===== config.mk =====
export PLATFORM = asap7
export DESIGN_NAME = icache_dm
export DESIGN_NICKNAME = d
export VERILOG_FILES = /design/src/rtl/icache_dm.sv
export SDC_FILE = /design/constraint.sdc
export NUM_CORES = 1
export LEC_CHECK = 0
export ABC_AREA = 1
export CAP_MARGIN = 0
export CORE_MARGIN = 1.5
export CORE_UTILIZATION = 53
export CORNER = WC
export DETAILED_ROUTE_END_ITERATION = 8
export DONT_BUFFER_PORTS = 1
export MAX_ROUTING_LAYER = M5
export PLACE_DENSITY = 0.71
export SETUP_SLACK_MARGIN = 30.0
export SLEW_MARGIN = 10
export SYNTH_ARGS = -nofsm -noshare
export SYNTH_HDL_FRONTEND = slang
export SYNTH_SLANG_ARGS = --single-unit
export TNS_END_PERCENT = 20

===== constraint.sdc =====
# times in ps, capacitances in fF
create_clock -name CLK -period 830 [get_ports CLK]
set_input_delay 124.5 -clock CLK [delete_from_list [all_inputs] [get_ports CLK]]
set_output_delay 124.5 -clock CLK [all_outputs]
set_load 0.5 [all_outputs]

===== src/rtl/icache_dm.sv =====
// icache_dm: direct-mapped, read-only instruction cache, one 32-bit word per line.
// Define ICACHE_STATS_EN to add saturating hit_cnt / miss_cnt outputs.
module icache_dm #(
    parameter  int SETS = 16,
    localparam int IDXW = $clog2(SETS)
) (
    input  logic        CLK,
    input  logic        nRST,
    input  logic        imemREN,
    input  logic [31:0] imemaddr,
    output logic        ihit,
    output logic [31:0] imemload,
    output logic        iREN,
    output logic [31:0] iaddr,
    input  logic        iwait,
    input  logic [31:0] iload,
    input  logic        flush
`ifdef ICACHE_STATS_EN
    ,
    output logic [31:0] hit_cnt,
    output logic [31:0] miss_cnt
`endif
);

    localparam int TAGW = 30 - IDXW;

    typedef enum logic {
        IDLE  = 1'b0,
        FETCH = 1'b1
    } state_t;

    state_t            r_state;
    logic [31:0]       r_miss_addr;
    logic [SETS-1:0]   r_valid;
    logic [TAGW-1:0]   r_tag  [SETS];
    logic [31:0]       r_data [SETS];

    logic [IDXW-1:0]   w_idx;
    logic [IDXW-1:0]   w_fill_idx;
    logic [TAGW-1:0]   w_tag;
    logic [TAGW-1:0]   w_fill_tag;
    logic              w_lookup;
    logic              w_miss;
    logic              w_fill_done;
    logic              w_unused;

    assign w_idx       = imemaddr[IDXW+1:2];
    assign w_tag       = imemaddr[31:IDXW+2];
    assign w_fill_idx  = r_miss_addr[IDXW+1:2];
    assign w_fill_tag  = r_miss_addr[31:IDXW+2];
    assign w_unused    = ^imemaddr[1:0];

    assign w_lookup    = imemREN & r_valid[w_idx] & (r_tag[w_idx] == w_tag);
    assign w_miss      = (r_state == IDLE) & imemREN & ~w_lookup & ~flush;
    assign w_fill_done = (r_state == FETCH) & ~iwait;

    // NOTE: every output gets a default first so no path through this block infers a latch.
    always_comb begin
        ihit     = 1'b0;
        imemload = '0;
        iREN     = 1'b0;
        iaddr    = '0;
        if (r_state == IDLE) begin
            ihit = w_lookup & ~flush;
            if (ihit) imemload = r_data[w_idx];
        end else begin
            iREN  = 1'b1;
            iaddr = r_miss_addr;
        end
    end

    // NOTE: sequential state uses non-blocking assignments; the later r_valid write
    // (fill) overrides the flush clear on the same edge, which is the intended priority.
    always_ff @(posedge CLK or negedge nRST) begin
        if (!nRST) begin
            r_state     <= IDLE;
            r_miss_addr <= '0;
            r_valid     <= '0;
        end else begin
            if (flush) r_valid <= '0;
            case (r_state)
                IDLE: begin
                    if (w_miss) begin
                        r_miss_addr <= {imemaddr[31:2], 2'b00};
                        r_state     <= FETCH;
                    end
                end
                FETCH: begin
                    if (!iwait) begin
                        r_valid[w_fill_idx] <= 1'b1;
                        r_state             <= IDLE;
                    end
                end
                default: r_state <= IDLE;
            endcase
        end
    end

    // NOTE: tag/data arrays are cleared on reset so the cache powers up in a known state;
    // the valid bits alone would suffice for correctness.
    always_ff @(posedge CLK or negedge nRST) begin
        if (!nRST) begin
            for (int i = 0; i < SETS; i++) begin
                r_tag[i]  <= '0;
                r_data[i] <= '0;
            end
        end else if (w_fill_done) begin
            r_tag[w_fill_idx]  <= w_fill_tag;
            r_data[w_fill_idx] <= iload;
        end
    end

`ifdef ICACHE_STATS_EN
    logic [31:0] r_hit_cnt;
    logic [31:0] r_miss_cnt;

    // Counters saturate and survive flush; only reset clears them.
    always_ff @(posedge CLK or negedge nRST) begin
        if (!nRST) begin
            r_hit_cnt  <= '0;
            r_miss_cnt <= '0;
        end else begin
            if (ihit && (r_hit_cnt != 32'hFFFF_FFFF))   r_hit_cnt  <= r_hit_cnt + 32'd1;
            if (w_miss && (r_miss_cnt != 32'hFFFF_FFFF)) r_miss_cnt <= r_miss_cnt + 32'd1;
        end
    end

    assign hit_cnt  = r_hit_cnt;
    assign miss_cnt = r_miss_cnt;
`endif

endmodule


==> impl_metrics.csv, run 1 <==
group,metric,value,unit
run_status,status,"complete, but fails checks",
run_status,violations,"max-slew violations, negative setup slack",
sta,period_share,107,%
global_route,grt_overflow,0,
placement,io_buffers,0,
sta,hold_viol_final,0,
yosys,synthMostInstantiatedCell,"AO21x1",
die,rows,141,
die,design.core.area,1460,um^2
worst_setup_path,critPathKind,"in2out",
sta,slew_viol_final,42,
clock_tree,cts.clk_slew.worst_paths,25,ps
die,die_w,41.3,um
sta,maxSlewHeadroom,-10.3,%
die,die-area,1700,um^2
clock_tree,htreeDepth,2,
worst_setup_path,path_cells,"BUFx24 -> CKINVDCx10 -> BUFx6f -> AOI21x1 -> AOI21x1 -> NAND2x1 -> INVx1 -> NOR2x1 -> OAI21x1 -> NAND2x2 -> NAND2x1 -> NOR2x1 -> NAND3x1 -> NOR2x2 -> NAND2x2 -> BUFx6f -> NOR2x1",
routing,via_per_inst,7.91,
clock_tree,cts_num_sinks,975,
sta,holdWs,12.4,ps
finish,diodes,0,
yosys,synth_seq_cells,975,
yosys,synthCells,5515,
sta,fin_tns_setup,-1655,ps
finish,regArea,370,um^2
routing,routed_wl,18.8,mm
finish,multi_input_area,355,um^2
clock_tree,cts.path.max_buffers,3,
yosys,ys_seq_area_share,47.7,%
clock_tree,cts_root_buffer,"BUFx8",
clock_tree,cts_buffers,56,
yosys,synth_common_cells,"AO21x1 (1493), NOR2x1 (1106), DFFASRHQNx1 (975)",
yosys,synthArstFlopShare,100,%
run,maxCapViolations,0,
die,fp.dieH,41.3,um
routing,ant_nets,0,
clock_tree,clkLatencyLatePin,171,ps
yosys,synth.area.top_cells,"DFFASRHQNx1 (48%), AO21x1 (17%), NOR2x1 (12%), AOI21x1 (5.6%), NAND2x1 (3.8%)",
power,irDropWorstVdd,3.32,mV
worst_setup_path,crit_path_top_delay_cell,"BUFx24",
min_path,worstHoldEndpoint,"r_miss_addr[23]",
routing,dr.pass1.iters,4,
power,pwr-share-seq,49.0,%
yosys,synth.distinct_cells,35,
sta,rsz0062_at_grt,"true",
sta,setup_viol,33,
worst_setup_path,r2r_setup_slack,102,ps
finish,final_core_util,58.8,%
worst_setup_path,cp_max_fo,82,
min_path,holdPathStages,4,
die,io_pins,135,
yosys,yosysWarnings,1,
worst_setup_path,r2r-end,"r_miss_addr[6]",
placement,dp_hpwl,10.6,mm
yosys,yosysTopAreaCell,"DFFASRHQNx1",
routing,drtIter0Drc,1384,
die,start_util,53.3,%
finish,finalNonFillerCells,6821,
sta,clock_skew,24.6,ps
sta,clock.fmax,1130,MHz
min_path,min_from,"imemaddr[23]",
sta,min_period,889,ps
worst_setup_path,r2r_cells,19,
worst_setup_path,worst_r2r_startpoint,"r_tag[152]",
placement,place.gp.congestion,0.640,
yosys,netlist_area,776,um^2
global_route,grt_pass1_vias,47300,
worst_setup_path,slowest_delay,89,ps
finish,fin_nets,6493,
clock_tree,cts_tree,"built",
routing,routedWlPerCell,2.76,um
min_path,hp-class,"in2reg",
global_route,grt_max_degree,163,
placement,dp_cells,6575,
routing,vias,53900,
worst_setup_path,required,706,ps
finish,drive_above_1_share,9.42,%
power,switching_share,31.5,%
yosys,netlist.area_leader.share,47.7,%
routing,drcViolationCount,0,
power,pwr-share-comb,31.0,%
power,clkPwrFrac,20.0,%
finish,nFillCells,7452,
power,p_leak,7220,nW
yosys,synth_ff_type,"DFFASRHQNx1",
worst_setup_path,crit_arrival,764,ps
power,p_per_area,4940,nW/um^2
worst_setup_path,crit_path_frequent_cell,"NOR2x1",
sta,tightest_slew,353,ps
power,p_int,2.88,mW
power,power.switching,1.33,mW
yosys,syn_area_per_cell,0.141,um^2
worst_setup_path,critical_path.startpoint_type,"primary input",
finish,syn2layout_area_growth,10.3,%
sta,setup_ws,-58.6,ps
global_route,grt_pass1_wl,28.0,mm
global_route,grt_use_total,16.8,%
worst_setup_path,critPathCaptureType,"output port",
[metrics by stage]
step                area, um^2  power, mW  worst slack [ps]
floorplan                  818       3.19               123
detailed placement         812       3.34              -176
global placement           812       3.32              -164
finish                     856       4.22             -58.6
CTS                        850       4.20             -3.19
global route               856       4.35             -46.7
[worst max path at each step]
| stage | start | end | slack, ps |
|---|---|---|---|
| finish | imemaddr[2] | imemload[13] | -59 |
| global route | imemaddr[2] | imemload[13] | -47 |
| CTS | imemaddr[3] | imemload[8] | -3 |
| detailed placement | imemaddr[3] | imemload[8] | -176 |
| global placement | imemaddr[3] | imemload[31] | -164 |
| floorplan | imemaddr[3] | imemload[10] | 123 |
[sequential cells by signal (all words and copies together), names as in the netlist]
register	count
r_data	512
r_tag	416
r_miss_addr	30
r_valid	16
r_state	1
[power groups by stage]
stage	Sequential (mW)	Combinational (mW)	Clock, mW
after floorplan	2.04	1.15	0
after global placement	2.08	1.24	0
after detailed placement	2.08	1.25	0
after CTS	2.07	1.29	0.847
after global routing	2.10	1.37	0.881
final	2.07	1.31	0.845
[repair_timing]
item / CTS / global route
resized for setup: 31 / 67
endpoints found under the setup margin: 34 / 33
hold buffers: 99 / 0
hold endpoints to repair: 566 / 0
setup buffers: 16 / 6
pin swaps: 45 / 20
gates cloned: 12 / 9
[area by class of cell]
type                    instances  share of cell area (%)
clock inverters                19                   0.356
repair buffers                359                    4.72
multi-input cells            3797                    41.5
inverters                     255                    1.42
flip-flops and latches        975                    43.2
clock buffers                  83                    2.51
well taps                     353                    1.20
tie cells                     977                    4.99
repair inverters                3                  0.0954
[worst max-delay path: cells and delay by family]
| kind | cells | cell delay, ps |
|---|---|---|
| compound gates | 3 | 69 |
| buf+inv | 5 | 220 |
| simple gates | 9 | 273 |
[per-layer routing]
layer / vias up / wire length, um / global-route usage (%) / part of all wire [%]
M1: 19000 / - / - / -
M2: 30700 / 6660 / 32.4 / 35
M3: 4053 / 9260 / 26.5 / 49
M4: 224 / 2570 / 2.44 / 14
M5: 0 / 345 / 1.74 / 1.8
M6: 0 / 0 / - / 0
M7: - / 0 / - / 0
[cell usage in the layout (no fill, tap or decap), drive strengths merged]
cell type and n:
AND3 69, OA22 6, TIELO 2, OR2 10, TIEHI 975, AND2 85, OR3 28, DFFASRHQN 975
AOI211 4, INV 269, AO32 6, NAND3 21, OA21 3, NOR3 6, NAND2 354, BUF 442
NOR2 1107, XOR2 4, CKINVDC 8, AO22 26, OAI21 202, AOI22 1, AO21 1493, AOI21 372
[cells by family after synthesis]
kind of cell              count (synthesis)  share of synthesized area (%)
AOI/OAI and AO/OA                      2113                           26.3
xor gates and xnor gates                  4                         0.0827
buffers and inverters                   741                           6.67
DFF                                     975                           47.7
other                                     2                         0.0113
and+or+nand+nor                        1680                           19.3
Power figures use the tool's default switching activity.
==> run 2: changes to the inputs <==
Settings changed: CORE_UTILIZATION 53 to 60, PLACE_DENSITY 0.71 to 0.78, TNS_END_PERCENT 20 to 100.
==> impl_metrics.csv, run 2 (same netlist as run 1, synthesis figures left out) <==
group,metric,value,unit
run_status,status,"complete, but fails checks",
run_status,violations,"max-slew violations, negative setup slack",
routing,ant_nets,0,
finish,diodes,0,
clock_tree,cts_buffers,55,
routing,via_per_inst,7.97,
sta,clock_skew,18.7,ps
sta,maxSlewHeadroom,-0.968,%
sta,period_share,103,%
sta,setup_ws,-26.0,ps
sta,clock.fmax,1170,MHz
power,p_per_area,4910,nW/um^2
sta,tightest_slew,323,ps
routing,vias,54400,
finish,syn2layout_area_growth,10.5,%
global_route,grt_max_degree,163,
worst_setup_path,path_cells,"INVx4 -> BUFx5 -> AOI21x1 -> AND2x2 -> OAI21x1 -> NAND2x2 -> NAND2x1 -> NOR2x1 -> NAND3x1 -> NOR2x2 -> BUFx6f -> BUFx12f -> AND3x1",
global_route,grt_overflow,0,
sta,min_period,856,ps
clock_tree,cts.clk_slew.worst_paths,25,ps
finish,mostFrequentLayoutCells,"AO21x1 (1493), NOR2x1 (1106), DFFASRHQNx1 (975), TIEHIx1 (975), AOI21x1 (372)",
worst_setup_path,critPathCaptureType,"output port",
clock_tree,cts_tree,"built",
finish,nFillCells,6515,
finish,regArea,370,um^2
sta,rsz0062_at_grt,"true",
worst_setup_path,critPathBufInv,4,
die,fp.dieH,39.0,um
sta,slew_viol_final,10,
worst_setup_path,slowest_delay,83,ps
worst_setup_path,crit_family,"buffers and inverters",
routing,routedWlPerCell,2.76,um
clock_tree,cts_num_sinks,975,
global_route,grt_pass1_wl,28.3,mm
worst_setup_path,critical_path.startpoint_type,"primary input",
die,rows,132,
worst_setup_path,crit_arrival,732,ps
global_route,grt_pass1_vias,48100,
sta,hold_viol_final,0,
finish,final_core_util,67.0,%
finish,multi_input_area,354,um^2
clock_tree,cts_root_buffer,"BUFx8",
die,start_util,60.6,%
die,die-area,1520,um^2
finish,fin_nets,6522,
sta,holdWs,15.7,ps
placement,place.gp.congestion,0.634,
clock_tree,htreeDepth,2,
finish,final_common_cell,"AO21x1",
routing,drtIter0Drc,1519,
worst_setup_path,crit_path_top_delay_cell,"BUFx5",
routing,dr.pass1.iters,4,
routing,routed_wl,18.9,mm
placement,placed_area,812,um^2
finish,drive_above_1_share,9.61,%
worst_setup_path,critPathKind,"in2out",
finish,top_regs,"r_data (512), r_tag (416), r_miss_addr (30)",
die,design.core.area,1280,um^2
placement,dp_hpwl,11.1,mm
routing,drcViolationCount,0,
global_route,grt_use_total,19.0,%
worst_setup_path,required,706,ps
run,maxCapViolations,0,
finish,fin_area,857,um^2
clock_tree,cts.path.max_buffers,3,
finish,regMostFlops,"r_data",
die,io_pins,135,
clock_tree,clkLatencyLatePin,162,ps
placement,io_buffers,0,
power,irDropWorstVdd,2.41,mV
sta,setup_viol,33,
die,die_w,39.0,um
min_path,hp-class,"in2reg",
power,p_leak,7340,nW
finish,largest_reg_flops,512,
worst_setup_path,cp_max_fo,103,
run 2: area by class of cell:
class,instances,share of cell area (%)
Sequential cell,975,43.1
Multi-Input combinational cell,3797,41.3
Timing Repair Buffer,389,5.23
Tie cell,977,4.99
Clock buffer,75,2.39
Inverter,255,1.43
Tap cell,331,1.13
Clock inverter,24,0.299
Timing Repair inverter,3,0.0714
run 2: report_power, final:
group	switching, mW	internal, mW
sequential	0.347	1.72
clock	0.393	0.420
combinational	0.595	0.721
total	1.34	2.86
run 2: per-stage QoR:
stage               power [mW]  setup TNS (ps)  setup WS (ps)  cells
floorplan                 3.19               0            123   6490
global placement          3.32           -7806           -138   6561
detailed placement        3.34           -7959           -142   6564
CTS                       4.18               0           1.54   6812
global route              4.33            -873          -31.3   6826
finish                    4.21            -683          -26.0   6826
run 2: worst paths after layout:
path                              start              end  cells after the start  slack [ps]
max                         imemaddr[5]      imemload[9]                     13         -26
min reg2reg                  r_valid[1]       r_valid[1]                      2         105
min                        imemaddr[12]  r_miss_addr[12]                      4          16
min in group asynchronous          nRST      r_data[125]                      3          41
max in group asynchronous          nRST      r_data[215]                      4         597
max reg2reg                  r_tag[374]   r_miss_addr[3]                     18         158
run 2: worst register-to-register path: stages, from the launching register on:
cell and delay (ps):
DFFASRHQNx1 103, AND2x2 48, INVx1 18, AOI21x1 18, AOI21x1 22, NAND2x1 34
NAND3x1 40, NAND2x1 24, NOR2x1 20, NAND2x1 17, NOR2x1 21, NAND2x1 24
BUFx2 34, BUFx2 27, BUFx2 28, OAI21x1 28, BUFx3 61, NAND2x1 44
NAND2x2 24
run 2: routing by layer:
metal	wire length [um]	track usage, %	vias up
M6	0	-	0
M2	5870	34.9	30400
M3	9630	31.3	4636
M7	0	-	-
M1	-	-	19000
M5	391	1.86	0
M4	2960	3.30	357
run 2: timing repair:
action                                 CTS  global route
cloned                                  22             4
endpoints found under the hold margin  588             0
hold buffers                            90             0
setup buffers                           37             8
setup endpoints to repair               33            48
pin swaps                               38             9
==> run 3: changes to the inputs <==
Settings changed: CORE_ASPECT_RATIO set to 1.5, SLEW_MARGIN 10 to not set.
==> impl_metrics.csv, run 3 (same netlist as run 1, synthesis figures left out) <==
group,metric,value,unit
run_status,status,"complete, but fails checks",
run_status,violations,"max-slew violations, negative setup slack",
global_route,grt_pass1_wl,28.2,mm
run,maxCapViolations,0,
clock_tree,cts_root_buffer,"BUFx16f",
clock_tree,cts.clk_slew.worst_paths,23,ps
finish,final_common_cell,"AO21x1",
finish,diodes,0,
die,io_pins,135,
finish,largest_reg_flops,512,
die,die-area,1520,um^2
placement,dp_cells,6644,
finish,fin_nets,6468,
clock_tree,cts_num_sinks,975,
sta,holdWs,10.3,ps
clock_tree,cts_tree,"built",
die,design.core.area,1280,um^2
clock_tree,cts.path.max_buffers,3,
global_route,grt_use_total,19.0,%
finish,syn2layout_area_growth,10.6,%
die,rows,162,
worst_setup_path,required,706,ps
worst_setup_path,critical_path.startpoint_type,"primary input",
routing,drtIter0Drc,1328,
routing,drcViolationCount,0,
sta,fin_tns_setup,-3904,ps
global_route,grt_max_degree,163,
sta,setup_ws,-144,ps
worst_setup_path,crit_arrival,849,ps
die,die_w,32.4,um
placement,io_buffers,0,
routing,dr.pass1.iters,4,
routing,via_per_inst,7.86,
routing,routed_wl,18.8,mm
worst_setup_path,critPathCaptureType,"output port",
sta,rsz0062_at_grt,"true",
routing,routedWlPerCell,2.74,um
clock_tree,clkLatencyLatePin,130,ps
finish,regMostFlops,"r_data",
finish,drive_above_1_share,8.88,%
sta,setup_viol,33,
finish,top_regs,"r_data (512), r_tag (416), r_miss_addr (30)",
finish,finalNonFillerCells,6844,
power,irDropWorstVdd,2.96,mV
min_path,hp-class,"in2reg",
clock_tree,htreeDepth,2,
worst_setup_path,cp_max_fo,162,
power,p_per_area,5020,nW/um^2
power,p_leak,7310,nW
global_route,grt_pass1_vias,48200,
sta,slew_viol_final,123,
worst_setup_path,critPathKind,"in2out",
die,start_util,60.5,%
routing,ant_nets,0,
sta,maxSlewHeadroom,-107,%
global_route,grt_overflow,0,
sta,clock_skew,15.9,ps
clock_tree,cts_buffers,50,
placement,dp_hpwl,11.1,mm
sta,clock.fmax,1030,MHz
sta,tightest_slew,662,ps
sta,period_share,117,%
finish,mostFrequentLayoutCells,"AO21x1 (1493), NOR2x1 (1101), DFFASRHQNx1 (975), TIEHIx1 (975), AOI21x1 (372)",
routing,vias,53800,
sta,hold_viol_final,0,
placement,place.gp.congestion,0.656,
die,fp.dieH,47.0,um
sta,min_period,974,ps
## run 3: what timing repair did
action,in CTS,in global routing
pin swaps,33,24
gates cloned,18,1
resized for setup,84,25
hold buffers,63,0
setup buffers,15,13
endpoints found under the setup margin,52,33
hold endpoints to repair,539,0
## run 3: layer usage
metal | share of wire (%) | wire length (um) | track usage, %
M7 | 0 | 0 | -
M6 | 0 | 0 | -
M5 | 2.2 | 407 | 2.23
M4 | 15 | 2800 | 2.86
M3 | 52 | 9790 | 31.5
M2 | 31 | 5780 | 34.4
## run 3: per-stage QoR
step                setup WS (ps)  utilization, %  instance area [um^2]  power (mW)
finish                       -144            66.9                   858        4.31
global route                 -136            66.9                   858        4.43
floorplan                     123               -                   818        3.19
CTS                         -20.3            66.7                   856        4.29
detailed placement           -197            63.5                   815        3.34
global placement             -212            63.5                   815        3.32
## run 3: worst paths after layout
path | depth (start not counted) | startpoint | slack, ps | end
max in group asynchronous | 4 | nRST | 490 | r_data[460]
worst max-delay path | 17 | imemaddr[4] | -144 | imemload[8]
worst max register to register | 16 | r_tag[387] | 161 | r_miss_addr[20]
worst min-delay path | 1 | iload[25] | 10 | r_data[57]
worst min register to register | 2 | r_valid[7] | 104 | r_valid[7]
min in group asynchronous | 2 | nRST | 29 | r_valid[6]
## run 3: final cells by class
cell class	count	area, um^2
clock inverters	12	2.11
tie cells	977	42.7
repair buffers	340	37.6
flip-flops and latches	975	370
inverters	255	12.3
repair inverters	3	1.22
multi-input cells	3797	355
clock buffers	79	25.6
fillers	6443	425
well taps	406	11.8
## run 3: report_power, final
part           leakage, nW  internal (mW)  switching (mW)
Combinational         4200          0.716           0.588
Clock                  586          0.545           0.380
Sequential            2520           1.72           0.349
## run 3: worst max-delay path, cell delays in order
cell and delay [ps]:
CKINVDCx16 47, BUFx10 63, BUFx6f 45, AOI21x1 26
AOI21x1 21, NAND2x1 31, NAND3x1 26, NAND2x1 28
NOR2x1 24, NAND2x1 24, NOR2x1 22, NAND2x1 34
NOR2x2 36, BUFx6f 36, NAND2x2 21, BUFx12f 36
NOR2x2 20
